==> config.mk <==
export PLATFORM = ihp-sg13g2
export DESIGN_NAME = mux_sel_scanner
export DESIGN_NICKNAME = d
export VERILOG_FILES = /design/src/rtl/mux_sel_pkg.sv /design/src/rtl/rr_arb4.sv /design/src/rtl/mux_sel_scanner.sv
export SDC_FILE = /design/constraint.sdc
export NUM_CORES = 1
export LEC_CHECK = 0
export ABC_AREA = 1
export CORE_AREA = 20 20 114 140
export DETAILED_ROUTE_END_ITERATION = 8
export DIE_AREA = 0 0 134 160
export DONT_BUFFER_PORTS = 1
export MAX_ROUTING_LAYER = Metal4
export PLACE_DENSITY_LB_ADDON = 0.08
export SYNTH_ARGS = -nofsm -noshare
export SYNTH_HDL_FRONTEND = slang
export SYNTH_SLANG_ARGS = --single-unit
==> constraint.sdc <==
create_clock -name Clk -period 1.2 [get_ports Clk]
set_input_delay 0.06 -clock Clk [delete_from_list [all_inputs] [get_ports Clk]]
set_output_delay 0.06 -clock Clk [all_outputs]
set_load 0.01 [all_outputs]
==> src/rtl/mux_sel_pkg.sv <==
// Shared types and defaults for the round-robin mux select scanner.
package mux_sel_pkg;

    typedef enum logic [1:0] {
        IDLE,
        SHIFT,
        OUT
    } state_t;

    typedef logic [1:0] chan_t;

    localparam int WORD_W_DEF = 8;

endpackage

==> src/rtl/rr_arb4.sv <==
// Combinational 4-way rotating-priority picker: the first set request at or
// above P (wrapping 3->0) wins.
module rr_arb4
    import mux_sel_pkg::*;
(
    input  logic [3:0] Req,
    input  chan_t      P,
    output logic [3:0] grant,
    output chan_t      chan,
    output logic       any
);

    always_comb begin
        chan_t idx;
        // NOTE: every output gets a default first so no path leaves a latch.
        grant = '0;
        chan  = '0;
        any   = 1'b0;
        idx   = P;
        for (int k = 0; k < 4; k++) begin
            idx = P + chan_t'(k);
            if (!any && Req[idx]) begin
                any         = 1'b1;
                chan        = idx;
                grant[idx]  = 1'b1;
            end
        end
    end

endmodule

==> src/rtl/mux_sel_scanner.sv <==
// Round-robin scanner: grants one channel of a 4:1 mux, shifts WORD_W serial
// bits in, presents the word with valid/ready. Parity gated by MUX_SEL_PARITY_EN.
module mux_sel_scanner
    import mux_sel_pkg::*;
#(
    parameter int WORD_W = WORD_W_DEF
) (
    input  logic              Clk,
    input  logic              Rst_n,
    input  logic [3:0]        Req,
    input  logic              Mux_out,
    input  logic              Ready,
    output logic              Sel1,
    output logic              Sel0,
    output logic [3:0]        Grant,
    output logic [WORD_W-1:0] Data_out,
    output logic [1:0]        Ch_out,
    output logic              Valid,
    output logic              Parity
);

    localparam int CNT_W = $clog2(WORD_W + 1);

    state_t            state;
    state_t            state_nxt;
    chan_t             ptr;
    chan_t             sel;
    logic [CNT_W-1:0]  cnt;
    logic [WORD_W-1:0] shreg;
    logic [WORD_W-1:0] word_nxt;
    logic              last_bit;
    logic [3:0]        arb_grant;
    chan_t             arb_chan;
    logic              arb_any;

    rr_arb4 u_arb (
        .Req   (Req),
        .P     (ptr),
        .grant (arb_grant),
        .chan  (arb_chan),
        .any   (arb_any)
    );

    assign word_nxt = {shreg[WORD_W-2:0], Mux_out};
    assign last_bit = (cnt == CNT_W'(WORD_W - 1));
    assign Sel1     = sel[1];
    assign Sel0     = sel[0];
    assign Valid    = (state == OUT);

    always_comb begin
        state_nxt = state;
        case (state)
            IDLE:    if (arb_any)  state_nxt = SHIFT;
            SHIFT:   if (last_bit) state_nxt = OUT;
            OUT:     if (Ready)    state_nxt = IDLE;
            default: state_nxt = IDLE;
        endcase
    end

    always_ff @(posedge Clk or negedge Rst_n) begin
        if (!Rst_n) begin
            state <= IDLE;
        end else begin
            // NOTE: sequential state uses non-blocking assignments only.
            state <= state_nxt;
        end
    end

    // Requests are only looked at in IDLE; SHIFT/OUT always run to completion.
    always_ff @(posedge Clk or negedge Rst_n) begin
        if (!Rst_n) begin
            ptr      <= '0;
            sel      <= '0;
            Grant    <= '0;
            Ch_out   <= '0;
            cnt      <= '0;
            shreg    <= '0;
            Data_out <= '0;
        end else begin
            case (state)
                IDLE: begin
                    if (arb_any) begin
                        Grant  <= arb_grant;
                        sel    <= arb_chan;
                        Ch_out <= arb_chan;
                        cnt    <= '0;
                    end
                end
                SHIFT: begin
                    shreg <= word_nxt;
                    cnt   <= cnt + CNT_W'(1);
                    if (last_bit) Data_out <= word_nxt;
                end
                OUT: begin
                    if (Ready) begin
                        Grant <= '0;
                        ptr   <= Ch_out + 2'd1;
                    end
                end
                default: ;
            endcase
        end
    end

`ifdef MUX_SEL_PARITY_EN
    logic parity_q;

    always_ff @(posedge Clk or negedge Rst_n) begin
        if (!Rst_n) begin
            parity_q <= 1'b0;
        end else if (state == SHIFT && last_bit) begin
            parity_q <= ^word_nxt;
        end
    end

    assign Parity = parity_q;
`else
    assign Parity = 1'b0;
`endif

endmodule
==> results of run 1 <==
[cells in the final DEF, fill, tap and decap left out, drive strengths merged]
| cell type | instances |
|---|---|
| nand2 | 55 |
| buf | 36 |
| dfrbpq | 29 |
| inv | 27 |
| o21ai | 22 |
| nor2 | 19 |
| nand3 | 8 |
| a21oi | 7 |
| nor2b | 4 |
| nor3 | 4 |
| dlygate4sd3 | 3 |
| xnor2 | 2 |
| mux2 | 2 |
| xor2 | 1 |
| nand2b | 1 |
| and3 | 1 |
| a22oi | 1 |
| tielo | 1 |
[layer usage]
layer,GRT usage (%),up-vias,part of all wire (%)
Metal1,-,682,-
Metal3,5.69,16,43
Metal5,-,-,0
Metal2,9.30,562,55
Metal4,0,0,1.7
[cell type report]
| type | instances | area (um2) | area share [%] |
|---|---|---|---|
| tie cells | 1 | 7.26 | 0.227 |
| flip-flops and latches | 29 | 1420 | 44.5 |
| repair buffers | 30 | 301 | 9.40 |
| multi-input cells | 127 | 1180 | 36.9 |
| clock buffers | 9 | 131 | 4.08 |
| inverters | 24 | 142 | 4.42 |
| clock inverters | 3 | 16.3 | 0.510 |
[sequential cells by signal, indices dropped and copies added, names as in the netlist]
name	count
Grant	4
ptr	2
sel	2
shreg	7
cnt	4
Data_out	8
state	2
[power by group through the flow]
stage / logic, mW / registers [mW] / clock network [mW]
detailed placement: 0.992 / 2.14 / 0
floorplan: 0.861 / 2.05 / 0
global route: 1.26 / 2.17 / 0.590
CTS: 1.02 / 2.13 / 0.545
finish: 1.12 / 2.12 / 0.526
global placement: 0.990 / 2.14 / 0
[cell families after synthesis]
logic type	after synthesis
AO/OA/AOI/OAI	30
AND/OR/NAND/NOR	92
XOR/XNOR	3
buffers and inverters	33
flip-flops	29
multiplexers	2
other	1
[worst max-delay path by stage]
stage                                   from                    to  slack (ns)  cells past startpoint
after CTS                 ptr[0]$_DFFE_PN0P_  Grant[0]$_DFFE_PN0P_        0.02                     11
final                     ptr[0]$_DFFE_PN0P_  Grant[0]$_DFFE_PN0P_        0.06                     11
after global placement    ptr[0]$_DFFE_PN0P_  Grant[0]$_DFFE_PN0P_       0.002                     11
after detailed placement  ptr[0]$_DFFE_PN0P_    sel[1]$_DFFE_PN0P_       0.008                      9
after floorplan           ptr[0]$_DFFE_PN0P_  Grant[1]$_DFFE_PN0P_        0.16                     11
after global routing      ptr[0]$_DFFE_PN0P_  Grant[0]$_DFFE_PN0P_       -0.02                     11
[metrics by stage]
step                utilization, %  setup WS (ns)  std cells  total power, mW
floorplan                        -          0.158        190             2.91
global placement              25.9        0.00214        196             3.13
detailed placement            25.9        0.00818        196             3.13
CTS                           27.8         0.0186        212             3.70
global route                  29.2        -0.0235        223             4.02
finish                        29.2         0.0558        223             3.76
[what timing repair did]
item                                    in CTS  in global routing
endpoints found under the hold margin       32                  0
setup buffers                                1                  7
hold buffers                                 3                  0
pin swaps                                    0                 12
gates resized for setup                      1                 18
endpoints found under the setup margin       3                  9
[critical path, stage by stage, from the launching register on]
cell and delay (ns):
dfrbpq_2 0.21, buf_8 0.09, nand2_2 0.03, nor2b_2 0.12, nor2_2 0.05, nor2_2 0.09, inv_2 0.05, nor3_2 0.13
nand3_1 0.11, nand2_1 0.06, nand2_2 0.05, nand2_2 0.03
==> metrics, run 1 <==
skew final=0.00459 ns; vias in the first global route=1,271; Psw=1.13 mW; Metal4 wire len=91 um; drt drc=0; CTS Buf Count=9; Worst-path clk slew=0.04 ns; Slew @ Worst Pin=0.225 ns; worst hold path endpoint=ptr[0]$_DFFE_PN0P_; cells after synthesis=190; I/O Pins=26; most common cell in the synthesized netlist=nand2_1; CP arrival=1.25 ns; Die Footprint=21,400 um2; Setup crit start kind=flop; VDD IR max=6.93 mV; Setup violations, final=0; pwr dens=1170 nW/um2; total grt overflow=0; compound-cell area share of the yosys netlist=9.56%; status=complete, no violations; minimum hold slack=0.0450 ns; final hold vios=0; CP endpoint kind=flop; register area share after synthesis=49.6%; initial antenna violation count=0; Max Freq=0.874 GHz; post-synthesis xor/xnor area fraction=1.52%; Synth cell types=26; Initial Utilization=26.1%; Int Power=2.64 mW; Sw Ratio=30.0%; Simple-Gate Fraction of Synth Area=27.6%; largest family of logic cells by synthesized area=simple AND/OR/NAND/NOR gates; Metal2 Wirelength=2970 um; Seq pwr share=56.3%; Synth top cells by count=nand2_1 (46), dfrbpq_1 (29), o21ai_1 (22), inv_1 (20), nor2_1 (11); placed cell area=2840 um2; Syn. warnings=1; worst r2r path cells=11; R2R Setup Slk=0.06 ns; Post-DRT Antenna Nets=0; Clk Latency, worst-skew pair=0.23 ns; first-pass GRT wire length=8110 um; area leader, netlist=dfrbpq_1; Mapped Area=2860 um2; max-slew violations=0; worst r2r src=ptr[0]$_DFFE_PN0P_; worst r2r dst=Grant[0]$_DFFE_PN0P_; Metal3 Routed Length=2340 um; die width=134 um; total routed wirelength=5390 um; Tap Cells=0; Via density=5.65; Max-Slew Margin vs Limit=91.0%; drt initial violations=65; Hold Startpoint=Ready; final worst path period share=95.3%; mux cell area share after synthesis=1.27%; Area Growth Syn to Fin=11.8%; RSZ-0062 raised after global routing=yes; Worst EP required=1.31 ns; dpl hpwl=3940 um; Fillers=766; routability cong.=0.604; largest net degree at the start of global routing=30; CP Class=flop to flop; Hold Path Depth=2; pins over their fanout limit=0; Synth area leaders=dfrbpq_1 (50%), nand2_1 (12%), o21ai_1 (7.0%), inv_1 (3.8%), nand2_2 (3.4%); min cycle time layout=1.14 ns; Yosys top cell area share=49.6%; CTS tree=built; clk sinks=29; Mapped Nets=198; clk root buf=buf_4; max cap viols=0; Total Routing Usage GR=5.06%; synthesis-stage register bit count=29; setup TNS=0 ns; PortBufs=0; crit-path max FO=4; Mean Syn Cell Area=15.1 um2; leak pwr=496 nW; Core Area=11,000 um2; most common flop cell mapped by yosys=dfrbpq_1; CTS max path bufs=2; Core Rows=31; share of cells above drive strength 1=24.2%; clock share of power=14.0%; H-Tree Depth=3; Comb power frac=29.7%; drt pass-1 iters=4; antenna cells=0; vias=1,260; DIE HEIGHT=160 um; worst hold path class=input port to flop; Nets=230; Routed wire per std cell=24.2 um; fin area=3200 um2
Power figures use the tool's default switching activity.
==> run 2: changes to the inputs <==
--- a/config.mk
+++ b/config.mk
@@ -13,4 +13,5 @@
 export MAX_ROUTING_LAYER = Metal4
 export PLACE_DENSITY_LB_ADDON = 0.08
+export SLEW_MARGIN = 20
 export SYNTH_ARGS = -nofsm -noshare
 export SYNTH_HDL_FRONTEND = slang
==> constraint.sdc (replaced) <==
create_clock -name Clk -period 1.2 [get_ports Clk]
set_input_delay 0.12 -clock Clk [delete_from_list [all_inputs] [get_ports Clk]]
set_output_delay 0.12 -clock Clk [all_outputs]
set_load 0.01 [all_outputs]
==> metrics, run 2 (synthesized netlist as in run 1, its figures left out) <==
Setup violations, final=0 (unchanged); first-pass GRT wire length=8180 um (+0.80%); crit path to=Grant[0]$_DFFE_PN0P_; pwr dens=1170 nW/um2 (-0.33%); RSZ-0062 raised after global routing=yes; CTS Buf Count=9 (unchanged); Max Freq=0.873 GHz (about the same); CTS max path bufs=2 (unchanged); Metal2 Wirelength=2950 um (-0.64%); DIE HEIGHT=160 um (unchanged); Initial Utilization=26.1% (unchanged); H-Tree Depth=3 (unchanged); worst r2r src=ptr[0]$_DFFE_PN0P_; Worst EP required=1.31 ns (about the same); pins over their fanout limit=0 (unchanged); Sw Ratio=30.0% (+0.078 points); Total Routing Usage GR=5.11% (+0.046 points); drt pass-1 iters=4 (unchanged); clock share of power=14.0% (about the same); total routed wirelength=5390 um (-0.13%); Routed wire per std cell=24.0 um (-0.58%); Worst-path clk slew=0.04 ns (about the same); crit path cell chain=buf_8 -> nand2_2 -> nor2b_2 -> nor2_2 -> nor2_2 -> inv_2 -> nor3_2 -> nand3_1 -> nand2_1 -> nand2_2 -> nand2_2; clk root buf=buf_4; Clk Latency, worst-skew pair=0.22 ns (about the same); Worst path max stage delay=0.21 ns (about the same); min cycle time layout=1.15 ns (+0.000890 ns); Max-Slew Margin vs Limit=90.8% (-0.23 points); VDD IR max=6.91 mV (-0.25%); antenna cells=0 (unchanged); Core Area=11,000 um2 (unchanged); dpl hpwl=3940 um (unchanged); Core Rows=31 (unchanged); CP Class=flop to flop; PortBufs=0 (unchanged); I/O Pins=26 (unchanged); Slew @ Worst Pin=0.231 ns (+0.00587 ns); R2R Setup Slk=0.05 ns (about the same); share of cells above drive strength 1=24.1% (-0.11 points); total grt overflow=0 (unchanged); final worst path period share=95.4% (about the same); CTS tree=built; register with the most flip-flops=Data_out; max-slew violations=0 (unchanged); Psw=1.13 mW (+0.44%); vias=1,263 (+0.24%); Area Growth Syn to Fin=12.4%; initial antenna violation count=0 (unchanged); Top Registers=Data_out (8), shreg (7); clk sinks=29 (unchanged); worst r2r dst=Grant[0]$_DFFE_PN0P_; most frequent cells in the layout=nand2_1 (41), dfrbpq_1 (27), inv_1 (23); status=complete, no violations; Fillers=766 (unchanged); largest net degree at the start of global routing=17 (-43%); worst hold path class=input port to flop; die width=134 um (unchanged); Comb power frac=29.8% (about the same); Top cell by count, worst path=nand2_2; routability cong.=0.604 (unchanged); Metal3 Routed Length=2360 um (+0.81%); skew final=0.00418 ns (-0.000409 ns); final hold vios=0 (unchanged); Seq pwr share=56.3% (about the same); minimum hold slack=0.0308 ns (-0.0141 ns); Int Power=2.64 mW (about the same); Die Footprint=21,400 um2 (unchanged); Setup crit start kind=flop; leak pwr=495 nW (-0.16%); Power, Total=3.77 mW (+0.18%); drt drc=0 (unchanged); Nets=231 (+0.43%); vias in the first global route=1,277 (+0.47%); Post-DRT Antenna Nets=0 (unchanged); drt initial violations=66 (+1.5%); worst r2r path cells=11 (unchanged); crit-path max FO=4 (unchanged); Metal4 wire len=84 um (-7.7%); CP endpoint kind=flop; max reg flops=8 (unchanged); slowest CP cell=dfrbpq_2; crit path from=ptr[0]$_DFFE_PN0P_; max cap viols=0 (unchanged); CP arrival=1.25 ns (about the same); Via density=5.64 (-0.21%); commonest non-fill, non-tap cell in the layout=nand2_1; Tap Cells=0 (unchanged)
## run 2: cell types whose count changed in the layout (fill, tap and decap cells not counted)
cell	change
dlygate4sd3_1	+1
## run 2: final cells by class
type	count	area (um2)	share of cell area (%)
Clock buffer	9	131	4.06
Multi-Input combinational cell	127	1180	36.7
Tie cell	1	7.26	0.225
Sequential cell	29	1420	44.2
Timing Repair Buffer	31	318	9.86
Inverter	24	142	4.39
Clock inverter	3	16.3	0.507
## run 2: per-stage QoR
stage          std cells  util (%)  setup WS (ns)  TNS [ns]  area [um2]
3_5_place_dp         196      25.9        0.00818         0        2840
5_1_grt              224      29.4        -0.0235   -0.0376        3220
6_report             224      29.4         0.0550         0        3220
2_1_floorplan        190         -          0.158         0        2860
3_3_place_gp         196      25.9        0.00214         0        2840
4_1_cts              213      27.9         0.0186         0        3060
## run 2: power groups by stage
stage               logic [mW]  registers [mW]  clock network, mW
finish                    1.12            2.12              0.527
floorplan                0.861            2.05                  0
detailed placement       0.992            2.14                  0
global placement         0.990            2.14                  0
global route              1.27            2.17              0.590
CTS                       1.02            2.13              0.545
## run 2: timing repair
item / 4_1_cts / 5_1_grt
hold buffers: 4 / 0
gates resized for setup: 1 / 18
pin swaps: 0 / 12
endpoints found under the setup margin: 3 / 9
hold endpoints to repair: 18 / 0
setup buffers: 1 / 7
## run 2: worst min-delay path by stage
stage                       start                      end  slack [ns]  depth (start not counted)
after floorplan             Ready     state[1]$_DFFE_PN0P_        0.20                          1
after global placement      Ready     state[1]$_DFFE_PN0P_        0.21                          1
after detailed placement    Ready     state[1]$_DFFE_PN0P_        0.20                          1
after CTS                 Mux_out  Data_out[0]$_DFFE_PN0P_        0.02                          1
after global routing      Mux_out  Data_out[0]$_DFFE_PN0P_       0.006                          1
final                     Mux_out  Data_out[0]$_DFFE_PN0P_        0.03                          1
## run 2: layer usage
metal | track usage [%] | share of wire, % | vias to the layer above
Metal5 | - | 0 | -
Metal4 | 0 | 1.6 | 0
Metal3 | 5.71 | 44 | 14
Metal2 | 9.43 | 55 | 567
Metal1 | - | - | 682
## run 2: critical path: cells and delay by family (launching register included)
family	cells	cell delay (ns)
and+or+nand+nor	9	0.67
DFF	1	0.21
buffers and inverters	2	0.14
==> run 3: changes to the inputs <==
PLACE_DENSITY_LB_ADDON = not set   (was 0.08)
==> metrics, run 3 (synthesized netlist as in run 1, its figures left out) <==
status=finished, violations left; failing checks=max-fanout violations; Slew @ Worst Pin=0.442 ns (+0.210 ns); drt pass-1 iters=4 (unchanged); DIE HEIGHT=160 um (unchanged); Post-DRT Antenna Nets=0 (unchanged); clk root buf=buf_4; Top Family by Delay on Critical Path=simple AND/OR/NAND/NOR gates; placed cell area=2860 um2 (+0.57%); fin util=28.8% (-0.55 points); Tap Cells=0 (unchanged); Core Area=11,000 um2 (unchanged); Metal2 Wirelength=2760 um (-6.4%); first-pass GRT wire length=7510 um (-8.2%); Finished Layout Cells=218 (-2.7%); Nets=225 (-2.6%); Total Routing Usage GR=4.55% (-0.56 points); total routed wirelength=4920 um (-8.6%); Die Footprint=21,400 um2 (unchanged); crit-path max FO=8 (+4); drt drc=0 (unchanged); Max Freq=0.880 GHz (+0.82%); register with the most flip-flops=Data_out; total grt overflow=0 (unchanged); VDD IR max=13.2 mV (+91%); min setup slack post-route=0.0643 ns (+0.00930 ns); max-slew violations=0 (unchanged); crit path cell chain=buf_8 -> buf_8 -> xnor2_1 -> nand2_1 -> nand2_2 -> nand2_2 -> nor2_2 -> nor2b_2 -> a21oi_1 -> nand2_2 -> nand2_1; Setup crit start kind=flop; RSZ-0062 raised after global routing=yes; CP arrival=1.23 ns (-0.02 ns); Worst EP required=1.30 ns (about the same); Core Rows=31 (unchanged); CTS Buf Count=9 (unchanged); most frequent cells in the layout=nand2_1 (41), dfrbpq_1 (28), inv_1 (23); slowest CP cell=dfrbpq_2; leak pwr=500 nW (+0.95%); H-Tree Depth=3 (unchanged); die width=134 um (unchanged); antenna cells=0 (unchanged); vias=1,213 (-4.0%); final hold vios=0 (unchanged); sum of buffers and inverters on the critical path=2 (unchanged); Clk Latency, worst-skew pair=0.22 ns (about the same); Worst path max stage delay=0.21 ns (about the same); commonest non-fill, non-tap cell in the layout=nand2_1; Area Growth Syn to Fin=10.3%; dpl hpwl=3800 um (-3.5%); Power, Total=3.70 mW (-1.9%); CP Class=flop to flop; routability cong.=0.613 (+1.6%); skew final=0.00548 ns (+0.00129 ns); Metal3 Routed Length=2110 um (-11%); Setup violations, final=0 (unchanged); pwr dens=1170 nW/um2 (about the same); max cap viols=0 (unchanged); pins over their fanout limit=1 (+1); min cycle time layout=1.14 ns (-0.00930 ns); Via density=5.56 (-1.3%); initial antenna violation count=0 (unchanged); largest net degree at the start of global routing=30 (+13); Worst-path clk slew=0.04 ns (about the same); Routed wire per std cell=22.6 um (-6.1%); Placement Setup Slack=0.0117 ns (+0.00357 ns); PortBufs=0 (unchanged); Metal4 wire len=58 um (-31%); Top cell by count, worst path=nand2_2; Initial Utilization=26.1% (unchanged); fin area=3160 um2 (-1.9%); CP endpoint kind=flop; minimum hold slack=0.0350 ns (+0.00415 ns); setup TNS=0 ns (unchanged); Top Registers=Data_out (8), shreg (7); Placed Instances=197 (+0.51%); I/O Pins=26 (unchanged); Max-Slew Margin vs Limit=82.4% (-8.4 points); final worst path period share=94.6% (-0.78 points); drt initial violations=46 (-30%); worst hold path class=input port to flop; CTS max path bufs=2 (unchanged); clk sinks=29 (unchanged); Fillers=754 (-1.6%); max reg flops=8 (unchanged); vias in the first global route=1,229 (-3.8%); share of cells above drive strength 1=22.0% (-2.1 points); CTS tree=built
## run 3: changes by cell type in the layout (fill, tap and decap cells not counted), sizes merged
cell / before / now
dlygate4sd3: 4 / 5
buf: 36 / 29
## run 3: final timing paths
| path | endpoint | cells past startpoint | from | slack (ns) |
|---|---|---|---|---|
| max in group asynchronous | Data_out[0]$_DFFE_PN0P_ | 1 | Rst_n | 0.39 |
| worst max register to register | Grant[3]$_DFFE_PN0P_ | 11 | ptr[0]$_DFFE_PN0P_ | 0.06 |
| worst max-delay path | Grant[3]$_DFFE_PN0P_ | 11 | ptr[0]$_DFFE_PN0P_ | 0.06 |
| worst min register to register | shreg[2]$_DFFE_PN0P_ | 2 | shreg[1]$_DFFE_PN0P_ | 0.30 |
| min in group asynchronous | shreg[6]$_DFFE_PN0P_ | 1 | Rst_n | 0.50 |
| worst min-delay path | Data_out[0]$_DFFE_PN0P_ | 1 | Mux_out | 0.03 |
## run 3: power breakdown
group	internal, mW	switching [mW]	total, mW
Clock	0.281	0.226	0.508
Combinational	0.438	0.634	1.07
Sequential	1.89	0.233	2.12
Total	2.61	1.09	3.70
## run 3: repair_timing
action / CTS / global route
hold buffers: 2 / 3
setup endpoints to repair: 1 / 6
resized for setup: 1 / 9
endpoints found under the hold margin: 2 / 6
pin swaps: 0 / 8
setup buffers: 0 / 4
## run 3: cell type report
type / count / area (um2) / area share, %
multi-input combinational: 127 / 1170 / 37.1
inverter: 24 / 142 / 4.48
clock inverter: 3 / 16.3 / 0.517
timing repair buffer: 25 / 269 / 8.50
sequential: 29 / 1420 / 45.0
clock buffer: 9 / 131 / 4.13
tie: 1 / 7.26 / 0.230
## run 3: per-layer routing
metal | up-vias | part of all wire [%] | GRT usage, %
Metal5 | - | 0 | -
Metal4 | 0 | 1.2 | 0
Metal3 | 16 | 43 | 5.29
Metal2 | 526 | 56 | 8.12
Metal1 | 671 | - | -
## run 3: worst register-to-register path: cells and delay by family (launching register included)
family,cells,stage delay [ns]
AO/OA/AOI/OAI,1,0.09
buffers and inverters,2,0.18
AND/OR/NAND/NOR,7,0.46
XOR/XNOR,1,0.09
flip-flops,1,0.21
